`src/rtl/wavetable_dds_synth_if.sv`:
```
// wavetable_dds_synth_if: control, table-write and audio-output signals of the wavetable DDS player.
interface wavetable_dds_synth_if #(
    parameter int SAMPLE_W = 8,
    parameter int ADDR_W   = 5,
    parameter int PHASE_W  = 16
);
    logic                Switch;
    logic [PHASE_W-1:0]  FREQ;
    logic                WR_EN;
    logic [ADDR_W-1:0]   WR_ADDR;
    logic [SAMPLE_W-1:0] WR_DATA;
    logic [SAMPLE_W-1:0] SAMPLE;
    logic                SAMPLE_STB;
    logic                AudioBit;
    modport master (output Switch, FREQ, WR_EN, WR_ADDR, WR_DATA, input SAMPLE, SAMPLE_STB, AudioBit);
    modport slave  (input Switch, FREQ, WR_EN, WR_ADDR, WR_DATA, output SAMPLE, SAMPLE_STB, AudioBit);
endinterface

```
`src/rtl/wavetable_dds_synth.sv`:
```
// wavetable_dds_synth: writable wavetable stepped by a phase accumulator, parallel sample plus 1-bit audio.
// Define WAVETABLE_PDM_EN for a sigma-delta AudioBit; otherwise AudioBit follows the sample MSB.
module wavetable_dds_synth #(
    parameter int SAMPLE_W = 8,
    parameter int ADDR_W   = 5,
    parameter int PHASE_W  = 16,
    parameter int CLK_DIV  = 1
) (
    input logic CLK,
    input logic RST_N,
    wavetable_dds_synth_if.slave bus
);
    localparam int DIV_W = CLK_DIV > 1 ? $clog2(CLK_DIV) : 1;
    logic [SAMPLE_W-1:0] wave [2**ADDR_W];
    logic [PHASE_W-1:0]  phase;
    logic [DIV_W-1:0]    div;
    logic [SAMPLE_W-1:0] sample_q;
    logic                stb_q;
    logic                bit_q;
    logic                tick;
    assign tick           = bus.Switch && div == DIV_W'(CLK_DIV - 1);
    assign bus.SAMPLE     = sample_q;
    assign bus.SAMPLE_STB = stb_q;
    assign bus.AudioBit   = bit_q;
    // Table is not reset; non-blocking update gives read-before-write on collisions.
    always_ff @(posedge CLK)
        if (bus.WR_EN) wave[bus.WR_ADDR] <= bus.WR_DATA;
    always_ff @(posedge CLK or negedge RST_N) begin
        if (!RST_N) begin
            phase    <= '0;
            div      <= '0;
            sample_q <= '0;
            stb_q    <= 1'b0;
        end else if (!bus.Switch) begin
            phase    <= '0;
            div      <= '0;
            sample_q <= '0;
            stb_q    <= 1'b0;
        end else begin
            div   <= tick ? '0 : div + 1'b1;
            stb_q <= tick;
            if (tick) begin
                sample_q <= wave[phase[PHASE_W-1 -: ADDR_W]];
                phase    <= phase + bus.FREQ;
            end
        end
    end
`ifdef WAVETABLE_PDM_EN
    // {bit_q, acc} together form the SAMPLE_W+1 bit accumulator; bit_q is its carry.
    logic [SAMPLE_W-1:0] acc;
    logic [SAMPLE_W:0]   acc_nxt;
    assign acc_nxt = {1'b0, acc} + {1'b0, sample_q};
    always_ff @(posedge CLK or negedge RST_N) begin
        if (!RST_N) begin
            acc   <= '0;
            bit_q <= 1'b0;
        end else if (!bus.Switch) begin
            acc   <= '0;
            bit_q <= 1'b0;
        end else begin
            acc   <= acc_nxt[SAMPLE_W-1:0];
            bit_q <= acc_nxt[SAMPLE_W];
        end
    end
`else
    always_ff @(posedge CLK or negedge RST_N)
        if (!RST_N) bit_q <= 1'b0;
        else        bit_q <= bus.Switch && sample_q[SAMPLE_W-1];
`endif
endmodule

```
`src/flat_wrapper.sv`:
```
// flat-port wrapper written by rule: the top's interface ports become plain ports
module wavetable_dds_synth_flat 
#(
    parameter int SAMPLE_W = 8,
    parameter int ADDR_W   = 5,
    parameter int PHASE_W  = 16,
    parameter int CLK_DIV  = 1
)
  (CLK, RST_N, bus_Switch, bus_FREQ, bus_WR_EN, bus_WR_ADDR, bus_WR_DATA, bus_SAMPLE, bus_SAMPLE_STB, bus_AudioBit);
  wavetable_dds_synth_if #(.SAMPLE_W(SAMPLE_W), .ADDR_W(ADDR_W), .PHASE_W(PHASE_W)) bus_i ();
  input logic CLK;
  input logic RST_N;
  input wire logic [$bits(bus_i.Switch)-1:0] bus_Switch;
  input wire logic [$bits(bus_i.FREQ)-1:0] bus_FREQ;
  input wire logic [$bits(bus_i.WR_EN)-1:0] bus_WR_EN;
  input wire logic [$bits(bus_i.WR_ADDR)-1:0] bus_WR_ADDR;
  input wire logic [$bits(bus_i.WR_DATA)-1:0] bus_WR_DATA;
  output wire logic [$bits(bus_i.SAMPLE)-1:0] bus_SAMPLE;
  output wire logic [$bits(bus_i.SAMPLE_STB)-1:0] bus_SAMPLE_STB;
  output wire logic [$bits(bus_i.AudioBit)-1:0] bus_AudioBit;
  assign bus_i.Switch = bus_Switch;
  assign bus_i.FREQ = bus_FREQ;
  assign bus_i.WR_EN = bus_WR_EN;
  assign bus_i.WR_ADDR = bus_WR_ADDR;
  assign bus_i.WR_DATA = bus_WR_DATA;
  assign bus_SAMPLE = bus_i.SAMPLE;
  assign bus_SAMPLE_STB = bus_i.SAMPLE_STB;
  assign bus_AudioBit = bus_i.AudioBit;
  wavetable_dds_synth #(.SAMPLE_W(SAMPLE_W), .ADDR_W(ADDR_W), .PHASE_W(PHASE_W), .CLK_DIV(CLK_DIV)) u_core (.CLK(CLK), .RST_N(RST_N), .bus(bus_i));
endmodule
```
`config.mk`:
```
export PLATFORM = asap7
export DESIGN_NAME = wavetable_dds_synth_flat
export DESIGN_NICKNAME = d
export VERILOG_FILES = /design/src/rtl/wavetable_dds_synth_if.sv /design/src/rtl/wavetable_dds_synth.sv /design/src/flat_wrapper.sv
export SDC_FILE = /design/constraint.sdc
export NUM_CORES = 1
export LEC_CHECK = 0
export BUFFER_PORTS_ARGS = -buffer_cell BUFx2_ASAP7_75t_R
export CAP_MARGIN = 25
export CORE_UTILIZATION = 45
export CORNER = BC
export CTS_BUF_LIST = BUFx8_ASAP7_75t_R
export CTS_CLUSTER_SIZE = 28
export DETAILED_ROUTE_END_ITERATION = 12
export PLACE_DENSITY_LB_ADDON = 0.15
export SYNTH_ARGS = -nofsm -noshare
export SYNTH_HDL_FRONTEND = slang
export SYNTH_SLANG_ARGS = --single-unit
export TNS_END_PERCENT = 50
```
`constraint.sdc`:
```
# times in ps, capacitances in fF
create_clock -name CLK -period 298 [get_ports CLK]
set_input_delay 14.9 -clock CLK [delete_from_list [all_inputs] [get_ports CLK]]
set_output_delay 14.9 -clock CLK [all_outputs]
set_load 0.5 [all_outputs]
```
# == Word-level counts from Yosys, hierarchy flattened ==
# Memories as Yosys holds them, arrays and structs flattened.
# Cells that the tools add are included.
# word_totals
word_cells,21
mem_bits_rw,256
reg_bits,27
input_bits,33
output_inout_bits,10
n_memories,1
# memory_table
memory,words,word_bits,rd,rd_ports_with_merged_regs,wr,line,source
u_core.wave,32,8,1,0,1,wavetable_dds_synth.sv:14,logic [SAMPLE_W-1:0] wave [2**ADDR_W];
# op_classes
mux,9
n_reduce_logical,2
n_eq_ne,1
n_addsub,2
bitwise,1
# op_table
cell,count
2-to-1 mux 16 bit,2
adder 16 bit,1
2-to-1 mux 8 bit,2
2-to-1 mux 1 bit,5
logical AND 1 bit,2
"!= test 2 x 1 -> 1 bit, second input constant",1
"adder 1 bit, second input constant",1
NOT 1 bit,1

# == Longest topological paths before layout ==
# Gate-level depths: netlist of run 1.
# depth
word_depth,4
ltp_mapped,10
mapped_depth_nobuf,10

# == Worst setup path after synthesis of run 1 ==
# OpenSTA, ideal clock, no wires.
# synth_timing
path_type,register to register
start,reg u_core.phase[0]
end,reg u_core.phase[10]
path_stages_with_launch,11
path_slack_ps,54.8
n_path_buf,0
setup_ps,14.6
t_arrival_ps,228.6
required_ps,283.4
period_less_slack_ps,243.2
cell_sequence,DFFASRHQNx1 > INVx1 > AND2x2 > FAx1 > INVx1 > MAJx2 > MAJx2 > AO22x1 > AO221x1 > XOR2x2 > AND2x2
# synth_between
elab_chain_cells,3
# synth_lines
element,line,source
start: declaration,wavetable_dds_synth.sv:15,logic [PHASE_W-1:0] phase;
start signal: assignment,wavetable_dds_synth.sv:44,phase <= phase + bus.FREQ;
adder 16 bit,wavetable_dds_synth.sv:44,
2-to-1 mux 16 bit,wavetable_dds_synth.sv:42,if (tick) begin
2-to-1 mux 16 bit,wavetable_dds_synth.sv:34,end else if (!bus.Switch) begin
# Every way passes these cells. The select of a mux whose other input is x is not followed.
# A chain may end at the register's enable or synchronous reset.

# == Worst setup path after layout of run 1 ==
# layout_timing
start,reg u_core.phase[12]
end,reg u_core.sample_q[0] (netlist: u_core.bus.SAMPLE[0])
# layout_between
elab_chain_cells,3
# layout_lines
element,line,source
memory (32 x 8 bit),-,
2-to-1 mux 8 bit,wavetable_dds_synth.sv:42,
2-to-1 mux 8 bit,wavetable_dds_synth.sv:34,
end signal: assignment,wavetable_dds_synth.sv:43,sample_q <= wave[phase[PHASE_W-1 -: ADDR_W]];
end: declaration,wavetable_dds_synth.sv:17,logic [SAMPLE_W-1:0] sample_q;
# Every way passes these cells. The select of a mux whose other input is x is not followed.

==> results.cfg, run 1 <==
[outcome]
outcome = complete, no violations

[die]
die_h_um = 23.22
start_util_pct = 45.46
core_region_area_um2 = 445.8
die_area_um2 = 539.3
chipWidth_um = 23.22
row_count = 78
io_pins = 43

[route]
wl_m3_um = 1930
m4_length_um = 335
wl_um = 4273
wl_m2_um = 1922
drc = 0
drtAntennaViolNets = 0
first_iter_violations = 245
detail_route.wl_per_cell_um = 2.344
via_per_inst = 7.512
firstDrtPassIters = 4
via_count = 13700

[global_routing]
grt_pass1_wl_um = 6539
grt-ovfl-total = 0
grt_pass1_vias = 12160
grt_max_degree = 66
grt_usage_pct = 9.528

[critical_path]
crit_type = flop to flop
startpoint = u_core.phase[12]$_DFFE_PN0P_
r2r-start = u_core.phase[12]$_DFFE_PN0P_
reg2reg_depth = 7
cp-end-kind = flop
cp_max_fo = 62
arrival_ps = 323
worstPathRequired_ps = 356
start_kind = flop

[layout]
post-route-util_pct = 48.00
diodes = 0
drive_gt1_share_pct = 28.91
area_growth_pct = 5.589
num-nets-final = 1677

[timing]
maxSlewHeadroom_pct = 52.44
hold_ws_ps = 3.724
setup-violations-final = 0
fin_tns_setup_ps = 0
fin_crit_sh_pct = 89.08
max_freq_mhz = 3767
hold_viol_final = 0
worstMarginPinSlew_ps = 152.2
drv_slew = 0
min_period_ps = 265.5
finClkSkew_ps = 3.508
rsz0062_at_grt = no

[clock_network]
clkSlewWorstSetupHoldPaths_ps = 12
clock_latency_ps = 63
cts_root_buf = BUFx8
cts_buffer_depth = 3
htreeDepth = 2
cts_tree = built
cts_made_buffers = 35
cts_setup_buffers = 0
clkSinkCount = 282

[yosys]
synthArstFlopShare_pct = 9.220
synthDistinctLibCells = 35
synth-seq-cells = 282
ys.flop_type = DFFHQNx1
ys_top_cells_by_area = DFFHQNx1 (37%), AO21x1 (9.5%), NAND2x1 (8.9%), OA211x2 (7.6%), OA21x2 (6.5%)
synth_common_cells = DFFHQNx1 (256), AO21x1 (220), NAND2x1 (207)
yosysSeqAreaShare_pct = 41.69
syn_area_per_cell_um2 = 0.1250
synthDominantCellAreaShare_pct = 36.83
yosys.area.top_type = DFFHQNx1
synth.most_common_cell = DFFHQNx1
synth_area_um2 = 202.7
syn_inst = 1622
ys.warnings.count = 1

[power]
power_density_nw_per_um2 = 27180
ir_worst_vdd_mv = 14.69
p_leak_nw = 128.0

[placed_design]
hpwlAfterDp_um = 2583
portBuffers = 42
place_congestion = 0.5524

[min_path]
timing.hold.worst.start = bus_WR_DATA[4]
hold_class = input port to flop
whs_path_depth = 2

[job]
cap_violations = 0
[kinds of logic after synthesis]
group / count (synthesis) / synth area share [%]
compound gates: 504 / 25.29
xor+xnor: 27 / 2.144
fa+ha+maj: 4 / 0.2949
buf+inv: 288 / 8.201
flops: 282 / 41.69
other cells: 1 / 0.02158
simple gates: 516 / 22.36
[cell usage in the layout, fill, tap and decap left out, types with 7 or more instances in the layout]
| cell type | n |
|---|---|
| OR2x2 | 7 |
| DFFHQNx1 | 256 |
| BUFx8 | 42 |
| OR3x1 | 68 |
| NAND2x1 | 207 |
| BUFx6f | 8 |
| XOR2x2 | 10 |
| AND3x1 | 65 |
| OA21x2 | 130 |
| AND2x2 | 44 |
| NOR2x1 | 121 |
| OA211x2 | 132 |
| XNOR2x2 | 16 |
| BUFx3 | 10 |
| INVx1 | 175 |
| AO21x1 | 220 |
| TIEHIx1 | 26 |
| BUFx2 | 66 |
| DFFASRHQNx1 | 26 |
[worst paths after layout]
path                                               endpoint  slack (ps)
setup reg to reg           u_core.bus.SAMPLE[0]$_DFFE_PN0P_          33
max in group asynchronous  u_core.bus.SAMPLE[4]$_DFFE_PN0P_         262
hold / removal                  u_core.wave[9][4]$_DFFE_PP_           4
hold reg to reg                u_core.wave[26][4]$_DFFE_PP_          45
min in group asynchronous       u_core.phase[6]$_DFFE_PN0P_           9
setup / recovery           u_core.bus.SAMPLE[0]$_DFFE_PN0P_          33
[area by class of cell]
type / count / area [µm²]
Inverter: 163 / 7.159
Tie cell: 26 / 1.137
Clock buffer: 42 / 7.348
Timing Repair Buffer: 84 / 6.853
Sequential cell: 282 / 84.51
Fill cell: 2305 / 231.8
Clock inverter: 19 / 0.9477
Tap cell: 156 / 4.549
Multi-Input combinational cell: 1051 / 101.5
[power breakdown]
part           switching, mW  leakage (nW)  internal, mW
Clock                  0.530          6.83         0.651
Combinational           1.08          80.6          1.35
Sequential             0.234          40.6          1.97
[repair_timing]
item | in CTS | in global routing
gates resized for setup | 0 | 0
endpoints found under the hold margin | 51 | 0
endpoints found under the setup margin | 0 | 0
hold buffers | 24 | 0
[routing by layer]
layer / share of wire (%) / track usage [%] / up-vias
M3: 45 / 17.93 / 586
M1: - / - / 5418
M7: 0 / 0 / -
M2: 45 / 24.62 / 7614
M6: 0 / 0 / 0
M5: 2.0 / 1.913 / 0
M4: 7.8 / 2.206 / 77
[state kept, by name, summed over array words and instances (netlist names)]
register / count
u_core.wave: 256
u_core.phase: 16
u_core.bus.SAMPLE: 8
u_core.bus.AudioBit: 1
u_core.bus.SAMPLE_STB: 1
[metrics by stage]
| step | total power, mW | instance area (µm²) | setup slack [ps] | cells |
|---|---|---|---|---|
| after CTS | 5.827 | 214.0 | 43.31 | 1823 |
| after global routing | 6.005 | 214.0 | 35.75 | 1823 |
| after detailed placement | 4.646 | 204.0 | 45.09 | 1738 |
| after floorplan | 4.410 | 203.8 | 54.81 | 1647 |
| after global placement | 4.645 | 204.0 | 46.90 | 1738 |
| final | 5.816 | 214.0 | 32.55 | 1823 |
[critical path, stage by stage (launching register included)]
cell	delay, ps
DFFASRHQNx1	38
BUFx3	22
BUFx6f	22
OA211x2	50
OR3x1	21
OA211x2	26
OR3x1	22
AND3x1	13
Note: power is estimated with default switching activity, not from simulation.
==> run 2: changes to the inputs <==
--- a/config.mk
+++ b/config.mk
@@ -7,11 +7,12 @@
 export LEC_CHECK = 0
 export BUFFER_PORTS_ARGS = -buffer_cell BUFx2_ASAP7_75t_R
 export CAP_MARGIN = 25
-export CORE_UTILIZATION = 45
+export CORE_UTILIZATION = 40
 export CORNER = BC
 export CTS_BUF_LIST = BUFx8_ASAP7_75t_R
 export CTS_CLUSTER_SIZE = 28
 export DETAILED_ROUTE_END_ITERATION = 12
+export HOLD_SLACK_MARGIN = 8.0
 export PLACE_DENSITY_LB_ADDON = 0.15
 export SYNTH_ARGS = -nofsm -noshare
 export SYNTH_HDL_FRONTEND = slang
==> run 2 against run 1 <==
Clock skew increased by 0.42 ps. Design area increased by 1.3%. Critical path depth unchanged. Non-clock buffer count increased by 26. Register-to-register slack improved by 9 ps. Maximum frequency increased by 3.6%. Total power increased by 1.6%. Sequential share of layout area decreased by 0.53 points.
==> results.cfg, run 2 (synthesized netlist as in run 1, its figures left out) <==
[die]
chipWidth_um = 24.51
die_area_um2 = 600.7
die_h_um = 24.51
row_count = 83
core_region_area_um2 = 503.4
io_pins = 43
start_util_pct = 40.26

[clock_network]
clock_latency_ps = 63
cts_buffer_depth = 3
clkSlewWorstSetupHoldPaths_ps = 12
cts_resized = 0
cts_setup_buffers = 0
htreeDepth = 2
cts_made_buffers = 36
cts_tree = built
clkSinkCount = 282
cts_root_buf = BUFx8

[job]
cap_violations = 0

[power]
ir_worst_vdd_mv = 5.802
p_leak_nw = 129.8
power_density_nw_per_um2 = 27240
finalPower_mw = 5.908

[timing]
hold_viol_final = 0
worstMarginPinSlew_ps = 135.1
maxSlewHeadroom_pct = 57.78
min_period_ps = 256.1
setup-violations-final = 0
finClkSkew_ps = 3.925
fin_tns_setup_ps = 0
fin_crit_sh_pct = 85.95
rsz0062_at_grt = no
drv_slew = 0
max_freq_mhz = 3904
hold_ws_ps = 9.629

[min_path]
whs_path_depth = 2
hold_class = input port to flop
timing.hold.worst.start = bus_WR_DATA[3]
min_to = u_core.wave[1][3]$_DFFE_PP_

[layout]
drive_gt1_share_pct = 30.18
mostFrequentLayoutCell = DFFHQNx1
layout_common_cells = DFFHQNx1 (256), AO21x1 (220), NAND2x1 (207)
num-nets-final = 1704
fillCellCount = 2562
post-route-util_pct = 43.08
largest_reg_flops = 256
area_growth_pct = 7.014
regMostFlops = u_core.wave
multi_input_area_um2 = 101.5
regArea_um2 = 84.51
final_area_um2 = 216.9
diodes = 0

[critical_path]
cp_max_fo = 36
critPathSlowestCell = DFFASRHQNx1
arrival_ps = 312
cp-end-kind = flop
reg2reg_slack_ps = 42
r2r-start = u_core.phase[12]$_DFFE_PN0P_
crit_chain = BUFx6f, BUFx3, OA211x2, OR3x1, OA211x2, OR3x1, AND3x1
rr_endpoint = u_core.bus.SAMPLE[2]$_DFFE_PN0P_
crit_buf_inv = 2
slowest_delay_ps = 42
worstPathRequired_ps = 354
crit_type = flop to flop
start_kind = flop
critPathTopFamily = compound AO/OA/AOI/OAI gates
reg2reg_depth = 7

[global_routing]
grt_pass1_vias = 12240
grt_usage_pct = 9.038
grt_max_degree = 66
grt_pass1_wl_um = 6821
grt-ovfl-total = 0

[route]
first_iter_violations = 335
via_per_inst = 7.544
detail_route.wl_per_cell_um = 2.407
drtAntennaViolNets = 0
drc = 0
firstDrtPassIters = 4
wl_um = 4474
via_count = 14030

[placed_design]
placed_cell_area_um2 = 204.8
place_congestion = 0.5349
hpwlAfterDp_um = 2714
portBuffers = 42

[outcome]
outcome = complete, no violations
run 2: timing repair:
action                                 in CTS  in global routing
setup endpoints to repair                   0                  0
endpoints found under the hold margin      63                  1
hold buffers                               42                  1
run 2: worst max-delay path by stage:
stage               slack [ps]  cells past startpoint                    startpoint                                to
floorplan                   55                     10   u_core.phase[0]$_DFFE_PN0P_      u_core.phase[10]$_DFFE_PN0P_
global placement            46                     10   u_core.phase[0]$_DFFE_PN0P_      u_core.phase[10]$_DFFE_PN0P_
detailed placement          46                     10   u_core.phase[0]$_DFFE_PN0P_      u_core.phase[10]$_DFFE_PN0P_
CTS                         45                     10   u_core.phase[0]$_DFFE_PN0P_      u_core.phase[10]$_DFFE_PN0P_
global route                34                     10   u_core.phase[0]$_DFFE_PN0P_      u_core.phase[10]$_DFFE_PN0P_
finish                      42                      7  u_core.phase[12]$_DFFE_PN0P_  u_core.bus.SAMPLE[2]$_DFFE_PN0P_
run 2: where the power goes:
| group | switching (mW) | internal, mW | leakage (nW) |
|---|---|---|---|
| sequential | 0.243 | 1.97 | 40.6 |
| combinational | 1.10 | 1.36 | 81.9 |
| clock | 0.541 | 0.696 | 7.29 |
run 2: area by class of cell:
cell class / instances / area share, %
Timing Repair Buffer: 110 / 4.054
Tap cell: 166 / 2.232
Sequential cell: 282 / 38.96
Clock buffer: 45 / 3.630
Inverter: 163 / 3.301
Tie cell: 26 / 0.5243
Clock inverter: 16 / 0.4974
Multi-Input combinational cell: 1051 / 46.80
run 2: per-stage QoR:
step | setup WS, ps | instances
6_report | 41.88 | 1859
5_1_grt | 34.38 | 1859
4_1_cts | 45.10 | 1858
3_5_place_dp | 46.47 | 1755
3_3_place_gp | 45.80 | 1755
2_1_floorplan | 54.81 | 1647
run 2: routing by layer:
layer,up-vias,wire (µm),global-route usage (%)
M1,5471,-,-
M2,7857,1983,23.27
M3,628,2066,17.36
M4,69,339,1.740
M5,0,85,1.781
M6,0,0,0
M7,-,0,0
